Note: the PDK is modified. The flow below ran on ASAP7 with modified .lib files, in which the cells' delays, pin capacitances and power were randomly rescaled. The results are therefore not those of the original ASAP7. The other PDK files (.lef, .gds, wire RC) are unchanged.

[config.mk]
export PLATFORM = asap7
export DESIGN_NAME = divu_seq_16bit
export DESIGN_NICKNAME = d
export VERILOG_FILES = /design/src/rtl/divu_seq_16bit.sv
export SDC_FILE = /design/constraint.sdc
export NUM_CORES = 1
export LEC_CHECK = 0
export ABC_AREA = 1
export BC_NLDM_LIB_FILES = /design/modified/asap7sc7p5t_AO_RVT_FF_nldm_211120.lib /design/modified/asap7sc7p5t_INVBUF_RVT_FF_nldm_220122.lib /design/modified/asap7sc7p5t_OA_RVT_FF_nldm_211120.lib /design/modified/asap7sc7p5t_SIMPLE_RVT_FF_nldm_211120.lib /design/modified/asap7sc7p5t_SEQ_RVT_FF_nldm_220123.lib
export CORE_UTILIZATION = 45
export CORNER = BC
export DETAILED_ROUTE_END_ITERATION = 12
export DONT_BUFFER_PORTS = 1
export HOLD_SLACK_MARGIN = 6.0
export PLACE_DENSITY = 0.74
export SLEW_MARGIN = 20
export SYNTH_ARGS = -nofsm -noshare
export SYNTH_HDL_FRONTEND = slang
export SYNTH_SLANG_ARGS = --single-unit
[constraint.sdc]
# times in ps, capacitances in fF
create_clock -name clk -period 430 [get_ports clk]
set_input_delay 64.5 -clock clk [delete_from_list [all_inputs] [get_ports clk]]
set_output_delay 64.5 -clock clk [all_outputs]
set_load 3 [all_outputs]
[src/rtl/divu_seq_16bit.sv]
// Purpose : sequential unsigned restoring divider, one quotient bit per cycle.
// Latency : WIDTH+1 cycles from accepted start to done (1 cycle for divide by zero).
// Backpres: start is ignored while busy; results are held until the next done.
//
// Ports:
//   clk, rst              rising-edge clock, asynchronous active-high reset
//   start                 request, sampled only when busy=0
//   dividend, divisor     operands, sampled with an accepted start
//   busy                  high while an accepted division iterates
//   done                  single-cycle pulse, results valid that cycle
//   quotient, remainder   registered results, held between operations
//   div_by_zero           set with done when the divisor was 0
module divu_seq_16bit #(
  parameter int WIDTH = 16
) (
  input  logic             clk,
  input  logic             rst,
  input  logic             start,
  input  logic [WIDTH-1:0] dividend,
  input  logic [WIDTH-1:0] divisor,
  output logic             busy,
  output logic             done,
  output logic [WIDTH-1:0] quotient,
  output logic [WIDTH-1:0] remainder,
  output logic             div_by_zero
);

  localparam int CW = (WIDTH > 2) ? $clog2(WIDTH) : 1;

  typedef enum logic [1:0] {
    IDLE = 2'd0,
    RUN  = 2'd1,
    DONE = 2'd2
  } state_t;

  state_t           state_q, state_d;
  logic [WIDTH-1:0] divisor_q, divisor_d;
  logic [WIDTH-1:0] q_q, q_d;
  // The partial remainder is always below the divisor between iterations, so
  // its top (WIDTH+1th) bit is always 0 once stored; that bit only exists
  // transiently in the shifted/trial values below.
  logic [WIDTH-1:0] rem_q, rem_d;
  logic [CW-1:0]    cnt_q, cnt_d;
  logic [WIDTH-1:0] quot_q, quot_d;
  logic [WIDTH-1:0] remo_q, remo_d;
  logic             dbz_q, dbz_d;

  logic [WIDTH:0]   shifted;
  logic [WIDTH:0]   trial;
  logic             borrow;

  assign shifted = {rem_q, q_q[WIDTH-1]};
  assign trial   = shifted - {1'b0, divisor_q};
  assign borrow  = trial[WIDTH];

  always_ff @(posedge clk or posedge rst) begin
    if (rst) begin
      state_q   <= IDLE;
      divisor_q <= '0;
      q_q       <= '0;
      rem_q     <= '0;
      cnt_q     <= '0;
      quot_q    <= '0;
      remo_q    <= '0;
      dbz_q     <= 1'b0;
    end else begin
      state_q   <= state_d;
      divisor_q <= divisor_d;
      q_q       <= q_d;
      rem_q     <= rem_d;
      cnt_q     <= cnt_d;
      quot_q    <= quot_d;
      remo_q    <= remo_d;
      dbz_q     <= dbz_d;
    end
  end

  always_comb begin
    state_d   = state_q;
    divisor_d = divisor_q;
    q_d       = q_q;
    rem_d     = rem_q;
    cnt_d     = cnt_q;
    quot_d    = quot_q;
    remo_d    = remo_q;
    dbz_d     = dbz_q;

    case (state_q)
      IDLE, DONE: begin
        if (start) begin
          if (divisor != '0) begin
            divisor_d = divisor;
            q_d       = dividend;
            rem_d     = '0;
            cnt_d     = CW'(WIDTH - 1);
            state_d   = RUN;
          end else begin
            // Divide by zero resolves immediately without iterating.
            quot_d  = '1;
            remo_d  = dividend;
            dbz_d   = 1'b1;
            state_d = DONE;
          end
        end else begin
          state_d = IDLE;
        end
      end

      RUN: begin
        rem_d = borrow ? shifted[WIDTH-1:0] : trial[WIDTH-1:0];
        q_d   = {q_q[WIDTH-2:0], ~borrow};
        cnt_d = cnt_q - CW'(1);
        if (cnt_q == '0) begin
          // Publish the values produced by this final iteration.
          quot_d  = q_d;
          remo_d  = rem_d;
          dbz_d   = 1'b0;
          state_d = DONE;
        end
      end

      default: state_d = IDLE;
    endcase
  end

  assign busy        = (state_q == RUN);
  assign done        = (state_q == DONE);
  assign quotient    = quot_q;
  assign remainder   = remo_q;
  assign div_by_zero = dbz_q;

endmodule

[asap7_excerpts/config.mk]
# From asap7/config.mk (excerpt)
# A value set with ?= is a default, which the design's own settings replace.
export DONT_USE_CELLS          = *x1p*_ASAP7* *xp*_ASAP7*
export DONT_USE_CELLS          += SDF* ICG*
export PLACE_DENSITY ?= 0.60
export MIN_ROUTING_LAYER       ?= M2
export MIN_CLK_ROUTING_LAYER   ?= M4
export MAX_ROUTING_LAYER       ?= M7
[asap7_excerpts/tech.lef]
# From asap7/lef/asap7_tech_1x_201209.lef (excerpt)
LAYER M1
  TYPE ROUTING ;
  DIRECTION VERTICAL ;
  PITCH 0.036 ;
  WIDTH 0.018 ;
END M1
LAYER M2
  TYPE ROUTING ;
  DIRECTION HORIZONTAL ;
  WIDTH 0.018 ;
  PITCH 0.045 0.036 ;
END M2
LAYER M3
  TYPE ROUTING ;
  DIRECTION VERTICAL ;
  PITCH 0.036 ;
  WIDTH 0.018 ;
END M3
LAYER M4
  TYPE ROUTING ;
  DIRECTION HORIZONTAL ;
  PITCH 0.048 ;
  WIDTH 0.024 ;
END M4
LAYER M5
  TYPE ROUTING ;
  DIRECTION VERTICAL ;
  PITCH 0.048 ;
  WIDTH 0.024 ;
END M5
LAYER M6
  TYPE ROUTING ;
  DIRECTION HORIZONTAL ;
  PITCH 0.064 ;
  WIDTH 0.032 ;
END M6
LAYER M7
  TYPE ROUTING ;
  DIRECTION VERTICAL ;
  PITCH 0.064 ;
  WIDTH 0.032 ;
  TYPE ROUTING ;
  DIRECTION VERTICAL ;
END M7
# From asap7/lef/asap7sc7p5t_28_R_1x_220121a.lef (excerpt)
SITE asap7sc7p5t
  CLASS CORE ;
  SIZE 0.054 BY 0.270 ;
END asap7sc7p5t
[asap7_excerpts/setRC.tcl]
# From asap7/setRC.tcl (excerpt)
# kohm/um and fF/um, for estimates until the routed wires are extracted.
set_layer_rc -layer M2 -resistance 4.62311E-02 -capacitance 1.84542E-01
set_layer_rc -layer M3 -resistance 3.63251E-02 -capacitance 1.53955E-01
set_layer_rc -layer M4 -resistance 2.03083E-02 -capacitance 1.89434E-01
set_layer_rc -layer M5 -resistance 1.93005E-02 -capacitance 1.71593E-01
set_layer_rc -layer M6 -resistance 1.18619E-02 -capacitance 1.76146E-01
set_layer_rc -layer M7 -resistance 1.25311E-02 -capacitance 1.47030E-01
set_wire_rc -signal -resistance 3.23151E-02 -capacitance 1.73323E-01
set_wire_rc -clock -resistance 5.13971E-02 -capacitance 1.44549E-01
[asap7_excerpts/modified/cells.lib]
/* modified .lib (not the original values) */
/* Excerpt of the modified library that the flow read. Cells: for some kinds of gate, the type with
   the most instances after synthesis of the first run. It also covers part of the worst setup path
   after synthesis of the first run. Some of that path's arcs have their delay table, with only the
   index points near the path's slews and loads. Where several tables fit an arc's edges, the
   slowest sets its delay; tables that set no delay on this path are left out. Further tables are
   examples, with their first few index points only. All files have the units and conditions of the
   first. Other cells, attributes and tables are omitted. */
/* /design/modified/asap7sc7p5t_AO_RVT_FF_nldm_211120.lib (modified) */
library (asap7sc7p5t_AO_RVT_FF_nldm_211120) {
  delay_model : table_lookup;
  capacitive_load_unit (1,ff);
  leakage_power_unit : "1pW";
  time_unit : "1ps";
  voltage_unit : "1V";
  nom_voltage : 0.77;
  lu_table_template (delay_template_7x7_x1) {
    variable_1 : input_net_transition;
    variable_2 : total_output_net_capacitance;
  }
  power_lut_template (power_template_7x7_x1) {
    variable_1 : input_transition_time;
    variable_2 : total_output_net_capacitance;
  }
  cell (AO21x1_ASAP7_75t_R) {
    area : 0.08748;
    leakage_power () {
      value : 114.821;
    }
    pin (Y) {
      direction : output;
      function : "(A1 * A2) + (B)";
      timing () {
        related_pin : "A1";
        timing_sense : positive_unate;
        timing_type : combinational;
        cell_rise (delay_template_7x7_x1) {
          index_1 ("5, 10");
          index_2 ("0.72, 1.44, 2.88");
          values ( \
            "18.8274, 22.3007, 28.5218", \
            "20.168, 23.6469, 29.8598" \
          );
        }
      }
      internal_power () {
        related_pin : "B";
        when : "(!A1 * !A2)";
        rise_power (power_template_7x7_x1) {
          index_1 ("5, 10");
          index_2 ("0.72, 1.44");
          values ( \
            "0.118335, 0.123902", \
            "0.112653, 0.117234" \
          );
        }
      }
    }
    pin (A1) {
      direction : input;
      capacitance : 0.607608;
    }
    pin (A2) {
      direction : input;
      capacitance : 0.62149;
    }
    pin (B) {
      direction : input;
      capacitance : 0.621774;
    }
  }
}
/* /design/modified/asap7sc7p5t_INVBUF_RVT_FF_nldm_220122.lib (modified) */
library (asap7sc7p5t_INVBUF_RVT_FF_nldm_211120) {
  lu_table_template (delay_template_7x7_x1) {
    variable_1 : input_net_transition;
    variable_2 : total_output_net_capacitance;
  }
  cell (BUFx12f_ASAP7_75t_R) {
    area : 0.26244;
    pin (Y) {
      direction : output;
      function : "A";
      timing () {
        related_pin : "A";
        timing_sense : positive_unate;
        timing_type : combinational;
        cell_fall (delay_template_7x7_x1) {
          index_1 ("20, 40, 80");
          index_2 ("5.76, 11.52, 23.04, 46.08");
          values ( \
            "20.4063, 22.5379, 26.1124, 32.3975", \
            "25.6814, 27.9223, 31.6151, 38.0097", \
            "33.1137, 35.4835, 39.3825, 45.9695" \
          );
        }
      }
    }
    pin (A) {
      direction : input;
      capacitance : 2.49768;
    }
  }
  cell (BUFx2_ASAP7_75t_R) {
    area : 0.0729;
    leakage_power () {
      value : 106.984;
    }
    pin (Y) {
      direction : output;
      function : "A";
    }
    pin (A) {
      direction : input;
      capacitance : 0.55396;
    }
  }
  cell (INVx1_ASAP7_75t_R) {
    area : 0.04374;
    leakage_power () {
      value : 61.6446;
    }
    pin (Y) {
      direction : output;
      function : "!A";
      timing () {
        related_pin : "A";
        timing_sense : negative_unate;
        timing_type : combinational;
        cell_fall (delay_template_7x7_x1) {
          index_1 ("40, 80");
          index_2 ("0.72, 1.44");
          values ( \
            "15.8967, 22.1284", \
            "19.7304, 28.0925" \
          );
        }
      }
    }
    pin (A) {
      direction : input;
      capacitance : 0.629019;
    }
  }
}
/* /design/modified/asap7sc7p5t_OA_RVT_FF_nldm_211120.lib (modified) */
library (asap7sc7p5t_OA_RVT_FF_nldm_211120) {
  lu_table_template (delay_template_7x7_x1) {
    variable_1 : input_net_transition;
    variable_2 : total_output_net_capacitance;
  }
  cell (OAI21x1_ASAP7_75t_R) {
    area : 0.11664;
    leakage_power () {
      value : 201.464;
    }
    pin (Y) {
      direction : output;
      function : "(!A1 * !A2) + (!B)";
      timing () {
        related_pin : "A2";
        timing_sense : negative_unate;
        timing_type : combinational;
        cell_fall (delay_template_7x7_x1) {
          index_1 ("5, 10, 20");
          index_2 ("5.76, 11.52, 23.04");
          values ( \
            "21.3412, 36.3746, 66.4158", \
            "22.7013, 37.7216, 67.814", \
            "25.3604, 40.3901, 70.4694" \
          );
        }
      }
    }
    pin (A1) {
      direction : input;
      capacitance : 1.21443;
    }
    pin (A2) {
      direction : input;
      capacitance : 1.05734;
    }
    pin (B) {
      direction : input;
      capacitance : 1.35131;
    }
  }
}
/* /design/modified/asap7sc7p5t_SIMPLE_RVT_FF_nldm_211120.lib (modified) */
library (asap7sc7p5t_SIMPLE_RVT_FF_nldm_250407) {
  lu_table_template (delay_template_7x7) {
    variable_1 : input_net_transition;
    variable_2 : total_output_net_capacitance;
  }
  power_lut_template (power_template_7x7) {
    variable_1 : input_transition_time;
    variable_2 : total_output_net_capacitance;
  }
  cell (AND3x1_ASAP7_75t_R) {
    area : 0.08748;
    cell_leakage_power : 79.9581;
    leakage_power () {
      value : 79.9581;
    }
    pin (Y) {
      direction : output;
      function : "(A * B * C)";
      timing () {
        related_pin : "A";
        timing_sense : positive_unate;
        timing_type : combinational;
        cell_rise (delay_template_7x7) {
          index_1 ("5, 10");
          index_2 ("0.72, 1.44");
          values ( \
            "20.8447, 24.2325", \
            "22.5065, 25.8755" \
          );
        }
      }
    }
    pin (A) {
      direction : input;
      capacitance : 0.476925;
    }
    pin (B) {
      direction : input;
      capacitance : 0.447086;
    }
    pin (C) {
      direction : input;
      capacitance : 0.471154;
    }
  }
  cell (FAx1_ASAP7_75t_R) {
    area : 0.20412;
    cell_leakage_power : 161.427;
    leakage_power () {
      value : 161.427;
    }
    pin (CON) {
      direction : output;
      function : "(!A * !B) + (!A * !CI) + (!B * !CI)";
      timing () {
        related_pin : "CI";
        timing_sense : negative_unate;
        timing_type : combinational;
        when : "(!A * B)";
        cell_rise (delay_template_7x7) {
          index_1 ("10, 20, 40, 80");
          index_2 ("1.44, 2.88");
          values ( \
            "27.8351, 39.121", \
            "32.3701, 43.6677", \
            "41.096, 53.0655", \
            "53.3574, 68.8492" \
          );
        }
      }
    }
    pin (SN) {
      direction : output;
      function : "(A * B * !CI) + (A * !B * CI) + (!A * B * CI) + (!A * !B * !CI)";
    }
    pin (A) {
      direction : input;
      capacitance : 1.38943;
    }
    pin (B) {
      direction : input;
      capacitance : 1.52455;
    }
    pin (CI) {
      direction : input;
      capacitance : 1.12288;
    }
  }
  cell (NAND2x1_ASAP7_75t_R) {
    area : 0.08748;
    cell_leakage_power : 90.5483;
    leakage_power () {
      value : 90.5483;
    }
    pin (Y) {
      direction : output;
      function : "(!A) + (!B)";
    }
    pin (A) {
      direction : input;
      capacitance : 0.733706;
    }
    pin (B) {
      direction : input;
      capacitance : 0.734774;
    }
  }
  cell (NAND2x2_ASAP7_75t_R) {
    area : 0.1458;
    pin (Y) {
      direction : output;
      function : "(!A) + (!B)";
      timing () {
        related_pin : "B";
        timing_sense : negative_unate;
        timing_type : combinational;
        cell_rise (delay_template_7x7) {
          index_1 ("10, 20");
          index_2 ("1.44, 2.88, 5.76");
          values ( \
            "11.4091, 14.4603, 20.2342", \
            "14.6452, 18.6693, 25.0819" \
          );
        }
      }
    }
    pin (A) {
      direction : input;
      capacitance : 1.42738;
    }
    pin (B) {
      direction : input;
      capacitance : 1.5108;
    }
  }
  cell (NOR2x1_ASAP7_75t_R) {
    area : 0.08748;
    cell_leakage_power : 81.6538;
    leakage_power () {
      value : 81.6538;
    }
    pin (Y) {
      direction : output;
      function : "(!A * !B)";
      internal_power () {
        related_pin : "B";
        rise_power (power_template_7x7) {
          index_1 ("5, 10, 20");
          index_2 ("0.72, 1.44, 2.88");
          values ( \
            "0.518672, 0.530658, 0.540299", \
            "0.505345, 0.515285, 0.528385", \
            "0.50299, 0.508033, 0.516388" \
          );
        }
      }
    }
    pin (A) {
      direction : input;
      capacitance : 0.773502;
    }
    pin (B) {
      direction : input;
      capacitance : 0.783975;
    }
  }
  cell (NOR3x1_ASAP7_75t_R) {
    area : 0.16038;
    pin (Y) {
      direction : output;
      function : "(!A * !B * !C)";
      timing () {
        related_pin : "C";
        timing_sense : negative_unate;
        timing_type : combinational;
        cell_rise (delay_template_7x7) {
          index_1 ("10, 20, 40, 80");
          index_2 ("0.72, 1.44, 2.88");
          values ( \
            "11.5235, 13.8012, 18.2522", \
            "13.2924, 15.8074, 20.4988", \
            "15.5343, 18.3949, 23.6053", \
            "17.9022, 21.488, 27.7227" \
          );
        }
      }
    }
    pin (A) {
      direction : input;
      capacitance : 1.01901;
    }
    pin (B) {
      direction : input;
      capacitance : 0.991508;
    }
    pin (C) {
      direction : input;
      capacitance : 0.963612;
    }
  }
  cell (OR2x2_ASAP7_75t_R) {
    area : 0.08748;
    cell_leakage_power : 132.431;
    leakage_power () {
      value : 132.431;
    }
    pin (Y) {
      direction : output;
      function : "(A) + (B)";
      timing () {
        related_pin : "A";
        timing_sense : positive_unate;
        timing_type : combinational;
        cell_rise (delay_template_7x7) {
          index_1 ("5, 10, 20");
          index_2 ("1.44, 2.88, 5.76");
          values ( \
            "17.2833, 20.1332, 25.1572", \
            "19.1717, 22.0143, 27.0476", \
            "22.7309, 25.5734, 30.5934" \
          );
        }
      }
    }
    pin (A) {
      direction : input;
      capacitance : 0.470778;
    }
    pin (B) {
      direction : input;
      capacitance : 0.469074;
    }
  }
  cell (TIEHIx1_ASAP7_75t_R) {
    area : 0.04374;
    cell_leakage_power : 1.88536;
    leakage_power () {
      value : 1.88536;
    }
    pin (H) {
      direction : output;
      function : "1";
    }
  }
  cell (XOR2x2_ASAP7_75t_R) {
    area : 0.16038;
    cell_leakage_power : 299.668;
    leakage_power () {
      value : 299.668;
    }
    pin (Y) {
      direction : output;
      function : "(A * !B) + (!A * B)";
      timing () {
        related_pin : "A";
        timing_sense : non_unate;
        timing_type : combinational;
        cell_rise (delay_template_7x7) {
          index_1 ("5, 10");
          index_2 ("1.44, 2.88, 5.76");
          values ( \
            "24.175, 26.8806, 31.4864", \
            "25.7107, 28.4206, 33.0254" \
          );
        }
      }
    }
    pin (A) {
      direction : input;
      capacitance : 0.796661;
    }
    pin (B) {
      direction : input;
      capacitance : 0.865392;
    }
  }
}
/* /design/modified/asap7sc7p5t_SEQ_RVT_FF_nldm_220123.lib (modified) */
library (asap7sc7p5t_SEQ_RVT_FF_nldm_220123) {
  lu_table_template (delay_template_7x7) {
    variable_1 : input_net_transition;
    variable_2 : total_output_net_capacitance;
  }
  power_lut_template (passive_power_template_7x1) {
    variable_1 : input_transition_time;
  }
  cell (DFFASRHQNx1_ASAP7_75t_R) {
    area : 0.37908;
    leakage_power () {
      value : 375.622;
    }
    pin (QN) {
      direction : output;
      function : "IQN";
      timing () {
        related_pin : "CLK";
        timing_sense : non_unate;
        timing_type : rising_edge;
        cell_fall (delay_template_7x7) {
          index_1 ("5, 10");
          index_2 ("1.44, 2.88");
          values ( \
            "74.4109, 86.0321", \
            "77.2393, 88.8619" \
          );
        }
      }
    }
    pin (CLK) {
      direction : input;
      capacitance : 0.322017;
      internal_power () {
        when : "(!D * !RESETN * !SETN * !QN)";
        rise_power (passive_power_template_7x1) {
          index_1 ("5, 10, 20");
          values ( \
            "0.324465, 0.31977, 0.315223" \
          );
        }
      }
    }
    pin (D) {
      direction : input;
      capacitance : 0.398995;
    }
    pin (RESETN) {
      direction : input;
      capacitance : 0.513862;
    }
    pin (SETN) {
      direction : input;
      capacitance : 0.745254;
    }
    ff (IQN,IQNN) {
      clear : "!SETN";
      clocked_on : "CLK";
      next_state : "!D";
      preset : "!RESETN";
    }
  }
}
The following results are with the modified .lib, not the original.
# Word level (Yosys, flattened, before mapping)
# Cells that the tools add are included.
# Widths: inputs -> output; s select.
op_classes:
  add_sub_neg: 2
  n_mul: 0
  n_div: 0
  n_lt_le_gt_ge: 0
  eq_ne: 6
  n_shift: 0
  muxes: 26
  n_bitwise: 1
  n_reduce_logical: 8
ops:
  columns: ["op", "n"]
  rows:
  - ["$mux 16", 11]
  - ["$pmux 16 s2", 4]
  - ["$sub 17x16->17", 1]
  - ["$reduce_bool 16->1", 1]
  - ["$mux 4", 2]
  - ["$pmux 4 s2", 1]
  - ["$mux 2", 3]
  - ["$ne 2x2->1 const B", 3]
  - ["$reduce_and 3->1", 2]
  - ["$logic_not 4->1", 1]
  - ["$pmux 2 s2", 1]
  - ["$reduce_and 4->1", 1]
  - ["$sub 4x1->4 const B", 1]
  - ["$mux 1", 3]
  - ["$eq 2x1->1 const B", 1]
  - ["$eq 2x2->1 const B", 1]
  - ["$logic_not 2->1", 1]
  - ["$ne 2x1->1 const B", 1]
  - ["$pmux 1 s2", 1]
  - ["$reduce_bool 2->1", 1]
  - ["$reduce_or 2->1", 1]
  - ["$not 1->1", 1]
word_totals:
  reg_bits: 87
  latch_bits: 0
  ram_bits: 0
  mem_bits_ro: 0
  in_bits: 35
  out_inout_bits: 35
  elab_cells: 51
  mem_count: 0

# Logic depth before layout (Yosys ltp)
# Gate-level depths: netlist of the first run.
logic_depth:
  ltp_word: 4
  depth_mapped: 16
  depth_no_buf: 15

# Least setup slack after synthesis of the first run
# Ideal clock, no wire load.
synth_timing:
  kind: "register to register"
  start: "register q_q[15]"
  end: "register rem_q[1]"
  setup_time_ps: 28.3
  arrival_ps: 369.5
  required_time_ps: 401.7
  setup_slack_ps: 32.2
  path_stages_with_launch: 17
  path_buffers: 1
  synth_period_minus_slack_ps: 397.8
  cell_sequence: "DFFASRHQNx1 INVx1 NOR2x1 FAx1 INVx1 NOR3x1 NOR2x2 NOR2x2 NOR2x2 NOR2x2 NOR2x2 NOR2x2 OAI21x1 BUFx12f NOR2x2 NOR2x1 NAND2x2"
synth_between:
  elab_chain_len: 3
synth_lines:
  columns: ["item", "line_no", "rtl"]
  rows:
  - ["from (decl)", "38", "logic [WIDTH-1:0] q_q, q_d;"]
  - ["from (signal assigned)", "69", "q_q <= q_d;"]
  - ["$sub 17x16->17", "53", "assign trial = shifted - {1'b0, divisor_q};"]
  - ["$mux 16", "110", "rem_d = borrow ? shifted[WIDTH-1:0] : trial[WIDTH-1:0];"]
  - ["$pmux 16 s2", "88", "case (state_q)"]
  - ["to (signal assigned)", "70", "rem_q <= rem_d;"]
  - ["to (decl)", "42", "logic [WIDTH-1:0] rem_q, rem_d;"]
# No other way between the ends.
# A chain may end at the register's enable or synchronous reset.

# Worst setup path after layout of the first run
layout_timing:
  start: "register q_q[15]"
  end: "register remo_q[4], in the netlist remainder[4]"
layout_between:
  elab_chain_len: 4
layout_lines:
  columns: ["item", "line_no", "rtl"]
  rows:
  - ["$sub 17x16->17", "53", null]
  - ["$mux 16", "110", null]
  - ["$mux 16", "113", "if (cnt_q == '0) begin"]
  - ["$pmux 16 s2", "88", null]
  - ["to (signal assigned)", "73", "remo_q <= remo_d;"]
  - ["to (decl)", "45", "logic [WIDTH-1:0] remo_q, remo_d;"]
# No other way between the ends. The select of a mux whose other input is x is not followed.

# The excerpt's cells in the synthesized netlist of the first run
synth_cells_by_type:
  columns: ["cell", "n", "area_um2"]
  rows:
  - ["NOR2x1", 134, 11.722]
  - ["INVx1", 102, 4.461]
  - ["DFFASRHQNx1", 87, 32.980]
  - ["AO21x1", 52, 4.549]
  - ["NAND2x1", 45, 3.937]
  - ["NOR3x1", 37, 5.934]
  - ["OAI21x1", 31, 3.616]
  - ["XOR2x2", 17, 2.726]
  - ["OR2x2", 16, 1.400]
  - ["BUFx2", 15, 1.094]
  - ["NAND2x2", 14, 2.041]
  - ["BUFx12f", 2, 0.525]
  - ["AND3x1", 2, 0.175]
  - ["FAx1", 1, 0.204]
  - ["TIEHIx1", 1, 0.044]
  - ["types not in the excerpt (16)", 91, 12.393]
  - ["all cells", 647, 87.801]

# Cell delays on the worst setup path before layout of the first run
# Ideal clock, no wire load.
synth_path_start:
  kind: "register to register"
  launch_clk_at_ps: 0.0
synth_path_arcs:
  columns: ["cell", "arc", "edges", "input_transition_ps", "fanout", "load_fF", "cell_delay_ps"]
  rows:
  - ["DFFASRHQNx1", "CLK -> QN", "rise -> fall", 0.0, 3, 2.49, 80.0]
  - ["INVx1", "A -> Y", "fall -> rise", 45.5, 2, 2.09, 32.3]
  - ["NOR2x1", "B -> Y", "rise -> fall", 39.6, 2, 1.90, 18.9]
  - ["FAx1", "CI -> CON", "fall -> rise", 25.1, 2, 1.49, 35.0]
  - ["INVx1", "A -> Y", "rise -> fall", 63.0, 1, 0.96, 20.6]
  - ["NOR3x1", "C -> Y", "fall -> rise", 27.9, 1, 1.58, 17.3]
  - ["NOR2x2", "B -> Y", "rise -> fall", 20.0, 3, 3.16, 14.0]
  - ["NOR2x2", "B -> Y", "fall -> rise", 18.4, 1, 1.58, 10.8]
  - ["NOR2x2", "B -> Y", "rise -> fall", 13.8, 3, 2.98, 12.0]
  - ["NOR2x2", "B -> Y", "fall -> rise", 17.7, 2, 2.60, 12.8]
  - ["NOR2x2", "B -> Y", "rise -> fall", 16.4, 2, 2.37, 11.5]
  - ["NOR2x2", "B -> Y", "fall -> rise", 17.4, 1, 1.06, 9.5]
  - ["OAI21x1", "A2 -> Y", "rise -> fall", 12.8, 8, 7.97, 29.2]
  - ["BUFx12f", "A -> Y", "fall -> fall", 52.5, 10, 14.91, 31.4]
  - ["NOR2x2", "B -> Y", "fall -> rise", 15.1, 2, 1.80, 10.5]
  - ["NOR2x1", "B -> Y", "rise -> fall", 14.3, 1, 1.51, 12.0]
  - ["NAND2x2", "B -> Y", "fall -> rise", 19.1, 1, 0.40, 11.5]
synth_path_end:
  arrival_ps: 369.5
  required_time_ps: 401.7
  setup_slack_ps: 32.2

The following results are with the modified .lib, not the original.
==> qor.yml, run 1 <==
crit_cells: 14
crit_arrival_ps: 434
routed_wl_um: 1580
period_minus_slack_ps: 400
area_delta_synth_final_pct: 9.58
dp_hpwl_um: 1180
path_cells: "INVx1 > NOR2x1 > FAx1 > INVx1 > NOR3x1 > NOR2x2 > NOR2x2 > NOR2x2 > NOR2x2 > NOR2x2 > XOR2x2 > NOR3x1 > NOR3x1 > NOR2x2"
drv_cap: 0
r2r_start: "q_q[15]"
synth.area.top_cells: "DFFASRHQNx1 (38%), NOR2x1 (13%), NOR3x1 (6.8%)"
endpoint_kind: "flop"
crit_path_top_delay_cell: "DFFASRHQNx1"
clkSinkCount: 87
grt_pass1_wl_um: 2560
fin_crit_sh_pct: 93.1
place_ws_ps: 34.5
grt_pass1_vias: 5183
p_total_mw: 2.17
crit_buf_inv: 2
synth_cell_types: 31
p_leak_nw: 83.4
path_max_fanout: 17
cpPeakStageDelay_ps: 81
worstMarginPinSlew_ps: 181
drc: 0
cp-startpoint: "q_q[15]"
fmax_mhz: 2500
cts_root_buf: "BUFx4"
clock_skew_ps: 4.10
die-height_um: 16.0
rsz0062_at_grt: "no"
holdBufCountCts: 17
first_iter_violations: 116
hold_class: "input pin to async pin"
synth_top_area_share_pct: 37.6
diodes: 0
firstDrtPassIters: 3
cts_max_path_buffers: 2
grt_usage_pct: 7.78
rr_worst_depth: 14
synthCells: 647
vias_per_cell: 6.26
yosysWarnings: 1
slew-limit-headroom_pct: 43.4
cts_resized: 0
grt_max_degree: 88
worstReg2RegEnd: "remainder[4]"
clk_latency_ps: 58
start_util_pct: 45.8
ys_seq_area_share_pct: 37.6
tns_ps: 0
htree_levels: 3
reg2reg_setup_slack_ps: 30
clk_pin_slew_ps: 21
setup_ws_ps: 29.5
ant_nets: 0
drv_slew: 0
synth_top_area_cell: "DFFASRHQNx1"
timing.setup.critical_path_class: "flop to flop"
core_um2: 192
die_area_um2: 255
vias: 5358
p_per_area_mw_per_mm2: 22600
fin_nets: 785
ys_ff_latch: 87
die_w_um: 16.0
finalSetupViolCount: 0
ir_drop_mv: 5.69
startpoint_type: "flop"
cts_tree: "built"
postCtsSetupBuffers: 0
gp_congestion: 0.544
rows: 51
crit_required_ps: 463
cts-buffers-inserted: 9
crit_top_cell: "NOR2x2"
outcome: "finished, final reports clean"
hold_viol: 0
grt-ovfl-total: 0
crit_end: "remainder[4]"
drive_gt1_share_pct: 21.9
crit_family: "simple AND/OR/NAND/NOR gates"
netlist_area_um2: 87.8
wl_per_cell_um: 1.85
ios: 70
port_buffers: 0
syn_area_per_cell_um2: 0.136
==> how the worst min path moves through the flow <==
stage	slack [ps]	cells after the start	start	endpoint
after CTS	14	2	divisor[8]	divisor_q[8]
after detailed placement	66	1	divisor[15]	divisor_q[15]
after floorplan	66	1	divisor[0]	divisor_q[0]
after global routing	9	2	rst	quotient[2]
final	7	2	rst	quotient[2]
after global placement	66	1	divisor[15]	divisor_q[15]
==> area by class of cell <==
class	count	area, um2
Clock buffer	12	1.40
Clock inverter	4	0.321
Inverter	107	4.80
Tap cell	102	2.97
Multi-Input combinational cell	430	47.7
Fill cell	1025	95.6
Timing Repair Buffer	27	2.23
Tie cell	87	3.81
Sequential cell	87	33.0
==> registers in the layout, indices dropped and copies added (netlist names) <==
name,cells
state_q,2
cnt_q,4
q_q,16
rem_q,16
div_by_zero,1
divisor_q,16
quotient,16
remainder,16
==> per-stage QoR <==
step / hold WS (ps) / cells / cell area [um2] / util (%)
finish: 7.33 / 856 / 96.2 / 50.2
global route: 8.74 / 856 / 96.2 / 50.2
CTS: 14.2 / 856 / 96.2 / 50.2
detailed placement: 66.1 / 823 / 93.3 / 48.6
global placement: 65.8 / 823 / 93.3 / 48.6
floorplan: 65.5 / 733 / 91.6 / -
==> report_power, final <==
part	switching (mW)	total [mW]	internal (mW)
sequential	0.104	0.599	0.495
combinational	0.848	1.40	0.550
clock	0.0867	0.172	0.0854
total	1.04	2.17	1.13
==> logic make-up after synthesis <==
logic type      synth area share, %
simple gates                   34.6
buf+inv                        8.05
compound gates                 13.5
flops                          37.6
fa+ha+maj                     0.232
other cells                  0.0498
xor+xnor                       6.08
==> cells in the mapped netlist (all sizes together) <==
library cell and instances:
AND2 2, AND3 2, AO21 52, AOI21 4, AOI22 1, BUF 22, DFFASRHQN 87, FA 1
INV 107, NAND2 59, NOR2 163, NOR3 37, OA21 7, OA22 16, OAI21 31, OR2 18
OR4 4, TIEHI 1, XNOR2 15, XOR2 18
==> cell usage in the layout (no fill, tap or decap), types with 16 or more instances in the layout <==
cell type	count
NOR2x1	134
XOR2x2	17
OR2x2	16
DFFASRHQNx1	87
NAND2x1	45
NOR2x2	29
TIEHIx1	87
OAI21x1	31
BUFx2	18
OA22x2	16
INVx1	101
NOR3x1	37
AO21x1	52
==> layer usage <==
layer / vias to the layer above / GRT usage [%] / wire length, um
M7: - / 0 / 0
M6: 0 / 0 / 0
M5: 0 / 2.75 / 65
M4: 54 / 2.12 / 126
M3: 246 / 16.4 / 819
M2: 2959 / 16.7 / 569
M1: 2099 / - / -
Power figures use the tool's default switching activity.
==> inputs of run 2 (changes only) <==
- RECOVER_POWER: not set -> 100
The following results are with the modified .lib, not the original.
==> run 2 against run 1 <==
  * Count of clock-buffer cells in the layout is the same
  * Global-route usage unchanged
  * Setup slack worse by 3.0 ps
  * Final cell count did not move
  * Largest cell class unchanged
  * Largest power group unchanged
  * Highest routed layer unchanged
==> qor.yml, run 2 (synthesis results as in run 1) <==
vias_per_cell: 6.28
path_max_fanout: 17
path_cells: "INVx1 > NOR2x1 > FAx1 > INVx1 > NOR3x1 > NOR2x1 > NOR2x2 > NOR2x2 > NOR2x2 > NOR2x2 > XOR2x2 > NOR3x1 > NOR3x1 > NOR2x2"
ant_nets: 0
slew-limit-headroom_pct: 21.4
finalSetupViolCount: 0
pwr-share-clk_pct: 7.9
grt-ovfl-total: 0
rsz0062_at_grt: "no"
gp_congestion: 0.544
die-height_um: 16.0
crit_required_ps: 463
firstDrtPassIters: 3
p_int_mw: 1.13
crit_buf_inv: 2
hold_viol: 0
vias: 5374
reg2reg_setup_slack_ps: 27
routed_wl_um: 1580
p_sw_mw: 1.04
tns_ps: 0
drive_gt1_share_pct: 21.6
die_w_um: 16.0
layout_common_cells: "NOR2x1 (135), INVx1 (102), DFFASRHQNx1 (87), TIEHIx1 (87), AO21x1 (52)"
grt_pass1_vias: 5183
instances_no_fill: 856
area_delta_synth_final_pct: 9.33
drc: 0
crit_family: "simple AND/OR/NAND/NOR gates"
start_util_pct: 45.8
rows: 51
grt_max_degree: 88
clk_latency_ps: 58
postCtsSetupBuffers: 0
cts_root_buf: "BUFx4"
combPwrFrac_pct: 64.4
fmax_mhz: 2480
dpl.cell_count: 823
crit_path_top_delay_cell: "DFFASRHQNx1"
hold_class: "input pin to flop"
diodes: 0
fin_crit_sh_pct: 93.8
drv_slew: 0
cts_tree: "built"
port_buffers: 0
startpoint_type: "flop"
clkSinkCount: 87
clock_skew_ps: 4.05
final_util_pct: 50.0
p_seq_share_pct: 27.7
period_minus_slack_ps: 403
endpoint_kind: "flop"
first_iter_violations: 118
htree_levels: 3
core_um2: 192
sw_frac_of_total_pct: 47.9
layout_commonest_cell: "NOR2x1"
cts_max_path_buffers: 2
grt_usage_pct: 7.78
ir_drop_mv: 5.68
fin_nets: 785
cts-buffers-inserted: 9
outcome: "finished, final reports clean"
p_leak_nw: 83.0
worstMarginPinSlew_ps: 251
dp_hpwl_um: 1180
clk_pin_slew_ps: 19
grt_pass1_wl_um: 2560
die_area_um2: 255
cpPeakStageDelay_ps: 81
crit_top_cell: "NOR2x2"
crit_arrival_ps: 437
wl_per_cell_um: 1.85
p_per_area_mw_per_mm2: 22600
ios: 70
timing.setup.critical_path_class: "flop to flop"
drv_cap: 0
[run 2: layout make-up]
type                       instances  area, um2
clock buffer                      12       1.40
clock inverter                     4      0.321
fill                            1027       95.8
inverter                         107       4.78
multi-input combinational        430       47.6
sequential                        87       33.0
tap                              102       2.97
tie                               87       3.81
timing repair buffer              27       2.17
[run 2: repair_timing]
action                                 in CTS  in global routing
resized for setup                           0                  0
setup endpoints to repair                   0                  0
endpoints found under the hold margin      17                  0
hold buffers                               17                  0
[run 2: worst register-to-register path: cells and delay by family (launching register included)]
family	cells	stage delay (ps)
and+or+nand+nor	10	159
DFF	1	81
buffers and inverters	2	53
xor gates and xnor gates	1	49
adders and majority gates	1	37
[run 2: routing by layer]
metal  track usage [%]  vias to the layer above  routed length, um
M7                   0                        -                  0
M5                2.75                        0                 66
M1                   -                     2099                  -
M4                2.12                       54                128
M6                   0                        0                  0
M3                16.4                      248                819
M2                16.7                     2973                567
[run 2: stage by stage]
| step | power (mW) | worst slack, ps | hold WS (ps) | instance area [um2] |
|---|---|---|---|---|
| finish | 2.17 | 26.5 | 16.9 | 96.0 |
| global route | 2.27 | 7.49 | 13.7 | 96.0 |
| detailed placement | 2.01 | 34.5 | 66.1 | 93.3 |
| CTS | 2.18 | 29.3 | 14.2 | 96.2 |
| global placement | 2.00 | 40.8 | 65.8 | 93.3 |
| floorplan | 1.91 | 32.2 | 65.5 | 91.6 |
[run 2: power groups by stage]
stage	clock (mW)	combinational, mW	sequential, mW
after detailed placement	0	1.40	0.610
after CTS	0.175	1.41	0.601
after global placement	0	1.39	0.608
after floorplan	0	1.31	0.596
after global routing	0.183	1.48	0.610
final	0.172	1.39	0.599
[run 2: worst paths after layout]
kind / from / to / cells past startpoint
max: q_q[15] / remainder[4] / 14
min: divisor[8] / divisor_q[8] / 2
max reg2reg: q_q[15] / remainder[4] / 14
min reg2reg: cnt_q[3] / cnt_q[3] / 2
max in group asynchronous: rst / divisor_q[12] / 2
min in group asynchronous: rst / quotient[2] / 2
==> inputs of run 3 (changes only) <==
- ABC_AREA: 1 -> not set
The following results are with the modified .lib, not the original.
==> run 3 against run 2 <==
  * The flow now finishes with violations (max-slew violations)
  * Critical path type unchanged
  * Area after synthesis decreased by 13%
  * Routed wire length increased by 8.7%
  * Die area decreased by 12%
  * Flip-flop and latch count unchanged
  * Synthesized cell count decreased by 20%
  * First-iteration DRC count increased by 23%
==> qor.yml, run 3 <==
clk_pin_slew_ps: 20
crit_required_ps: 464
die_area_um2: 225
hold_class: "input pin to flop"
ff_latch_area_um2: 33.0
fillerInstances: 855
use_m2_pct: 20.7
crit_arrival_ps: 453
synth_commonest_cells: "DFFASRHQNx1 (87), INVx1 (62), AO21x1 (44)"
async_reset_ff_share_pct: 100
slew-limit-headroom_pct: -32.0
diodes: 0
grt_pass1_vias: 5212
synth.area.top_cells: "DFFASRHQNx1 (43%), AO21x1 (5.1%), XNOR2x2 (5.1%)"
gp_congestion: 0.595
endpoint_kind: "flop"
outcome: "finished, violations left"
final_util_pct: 52.4
cts_root_buf: "BUFx4"
ys_ff_latch: 87
synth_top_area_cell: "DFFASRHQNx1"
port_buffers: 0
dp_hpwl_um: 1290
synth_ff_type: "DFFASRHQNx1"
ys_seq_area_share_pct: 43.4
instances_no_fill: 734
area_delta_synth_final_pct: 13.3
clk_latency_ps: 58
cts_tree: "built"
placedInstanceArea_um2: 83.2
cts-buffers-inserted: 9
ant_nets: 0
yosysWarnings: 1
netlist_area_um2: 76.0
routed_wl_um: 1720
layout_common_cells: "DFFASRHQNx1 (87), TIEHIx1 (87), INVx1 (61)"
grt_usage_pct: 9.37
period_minus_slack_ps: 418
top_usage_layer: "M2"
cts_max_path_buffers: 2
fmax_mhz: 2390
ir_drop_mv: 3.82
drv_cap: 0
final_area_um2: 86.1
fin_crit_sh_pct: 97.3
use_m4_pct: 2.29
vias_per_cell: 7.60
first_iter_violations: 145
finalSetupViolCount: 0
firstDrtPassIters: 4
p_per_area_mw_per_mm2: 20000
drv_slew: 56
worstMarginPinSlew_ps: 422
rsz0062_at_grt: "no"
fin_nets: 671
die-height_um: 15.0
p_leak_nw: 74.7
timing.setup.critical_path_class: "flop to flop"
synth_top_area_share_pct: 43.4
multi_input_area_um2: 38.1
startpoint_type: "flop"
grt_max_degree: 56
path_max_fanout: 6
violations: "max-slew violations"
synth.most_common_cell: "DFFASRHQNx1"
reg2reg_setup_slack_ps: 12
htree_levels: 3
core_um2: 164
m3_usage_pct: 19.1
dpl.cell_count: 699
syn_area_per_cell_um2: 0.147
synth_cell_types: 40
rows: 47
grt-ovfl-total: 0
ios: 70
start_util_pct: 46.2
clkSinkCount: 87
vias: 5582
drc: 0
tns_ps: 0
grt_pass1_wl_um: 2690
wl_per_cell_um: 2.34
clock_skew_ps: 3.30
die_w_um: 15.0
hold_viol: 0
drive_gt1_share_pct: 31.1
synthCells: 516
## run 3: path summary, 6_finish.rpt
check	startpoint	end	cells after the start
worst max-delay path	divisor_q[0]	rem_q[0]	11
worst min-delay path	divisor[6]	divisor_q[6]	3
worst max register to register	divisor_q[0]	rem_q[0]	11
worst min register to register	remainder[1]	remainder[1]	1
max in group asynchronous	rst	rem_q[2]	2
min in group asynchronous	rst	rem_q[11]	1
## run 3: kinds of logic after synthesis
group | share of synthesized area (%)
AOI/OAI and AO/OA | 29.3
adders and majority gates | 1.30
and+or+nand+nor | 13.2
DFF | 43.4
xor gates and xnor gates | 6.33
buffers and inverters | 6.54
other | 0.0575
## run 3: repair_timing
action	4_1_cts	5_1_grt
gates resized for setup	0	1
hold buffers	18	0
setup endpoints to repair	0	5
endpoints found under the hold margin	18	0
setup buffers	0	1
## run 3: final cells by class
class	instances	share of cell area [%]
Multi-Input combinational cell	335	44.2
Sequential cell	87	38.3
Tie cell	87	4.42
Timing Repair Buffer	46	4.25
Inverter	69	3.69
Tap cell	94	3.18
Clock buffer	12	1.62
Clock inverter	4	0.372
## run 3: power by group
part | internal, mW | total [mW] | switching (mW)
logic | 0.448 | 0.961 | 0.513
clock network | 0.0854 | 0.172 | 0.0866
registers | 0.472 | 0.586 | 0.114
total | 1.01 | 1.72 | 0.714
## run 3: per-stage QoR
step / hold WS, ps / setup WS (ps) / total power [mW]
after floorplan: 61.9 / 0.601 / 1.40
after global routing: 10.6 / 1.89 / 1.78
after global placement: 62.9 / 15.1 / 1.53
after detailed placement: 63.2 / 12.7 / 1.54
after CTS: 12.2 / 7.08 / 1.71
final: 13.7 / 11.6 / 1.72
## run 3: layer usage
layer	wire [um]	share of wire, %	vias up
M3	873	51	408
M1	-	-	1970
M7	0	0	-
M4	173	10	69
M2	586	34	3135
M6	0	0	0
M5	86	5.0	0
## run 3: worst max-delay path, stage by stage, from the launching register on
cell and delay [ps]:
DFFASRHQNx1 88, INVx2 18, AND2x2 24, FAx1 25
MAJx2 42, OA211x2 38, OAI21x1 23, AO21x2 29
BUFx3 21, AND2x2 30, OA211x2 31, AO221x1 24
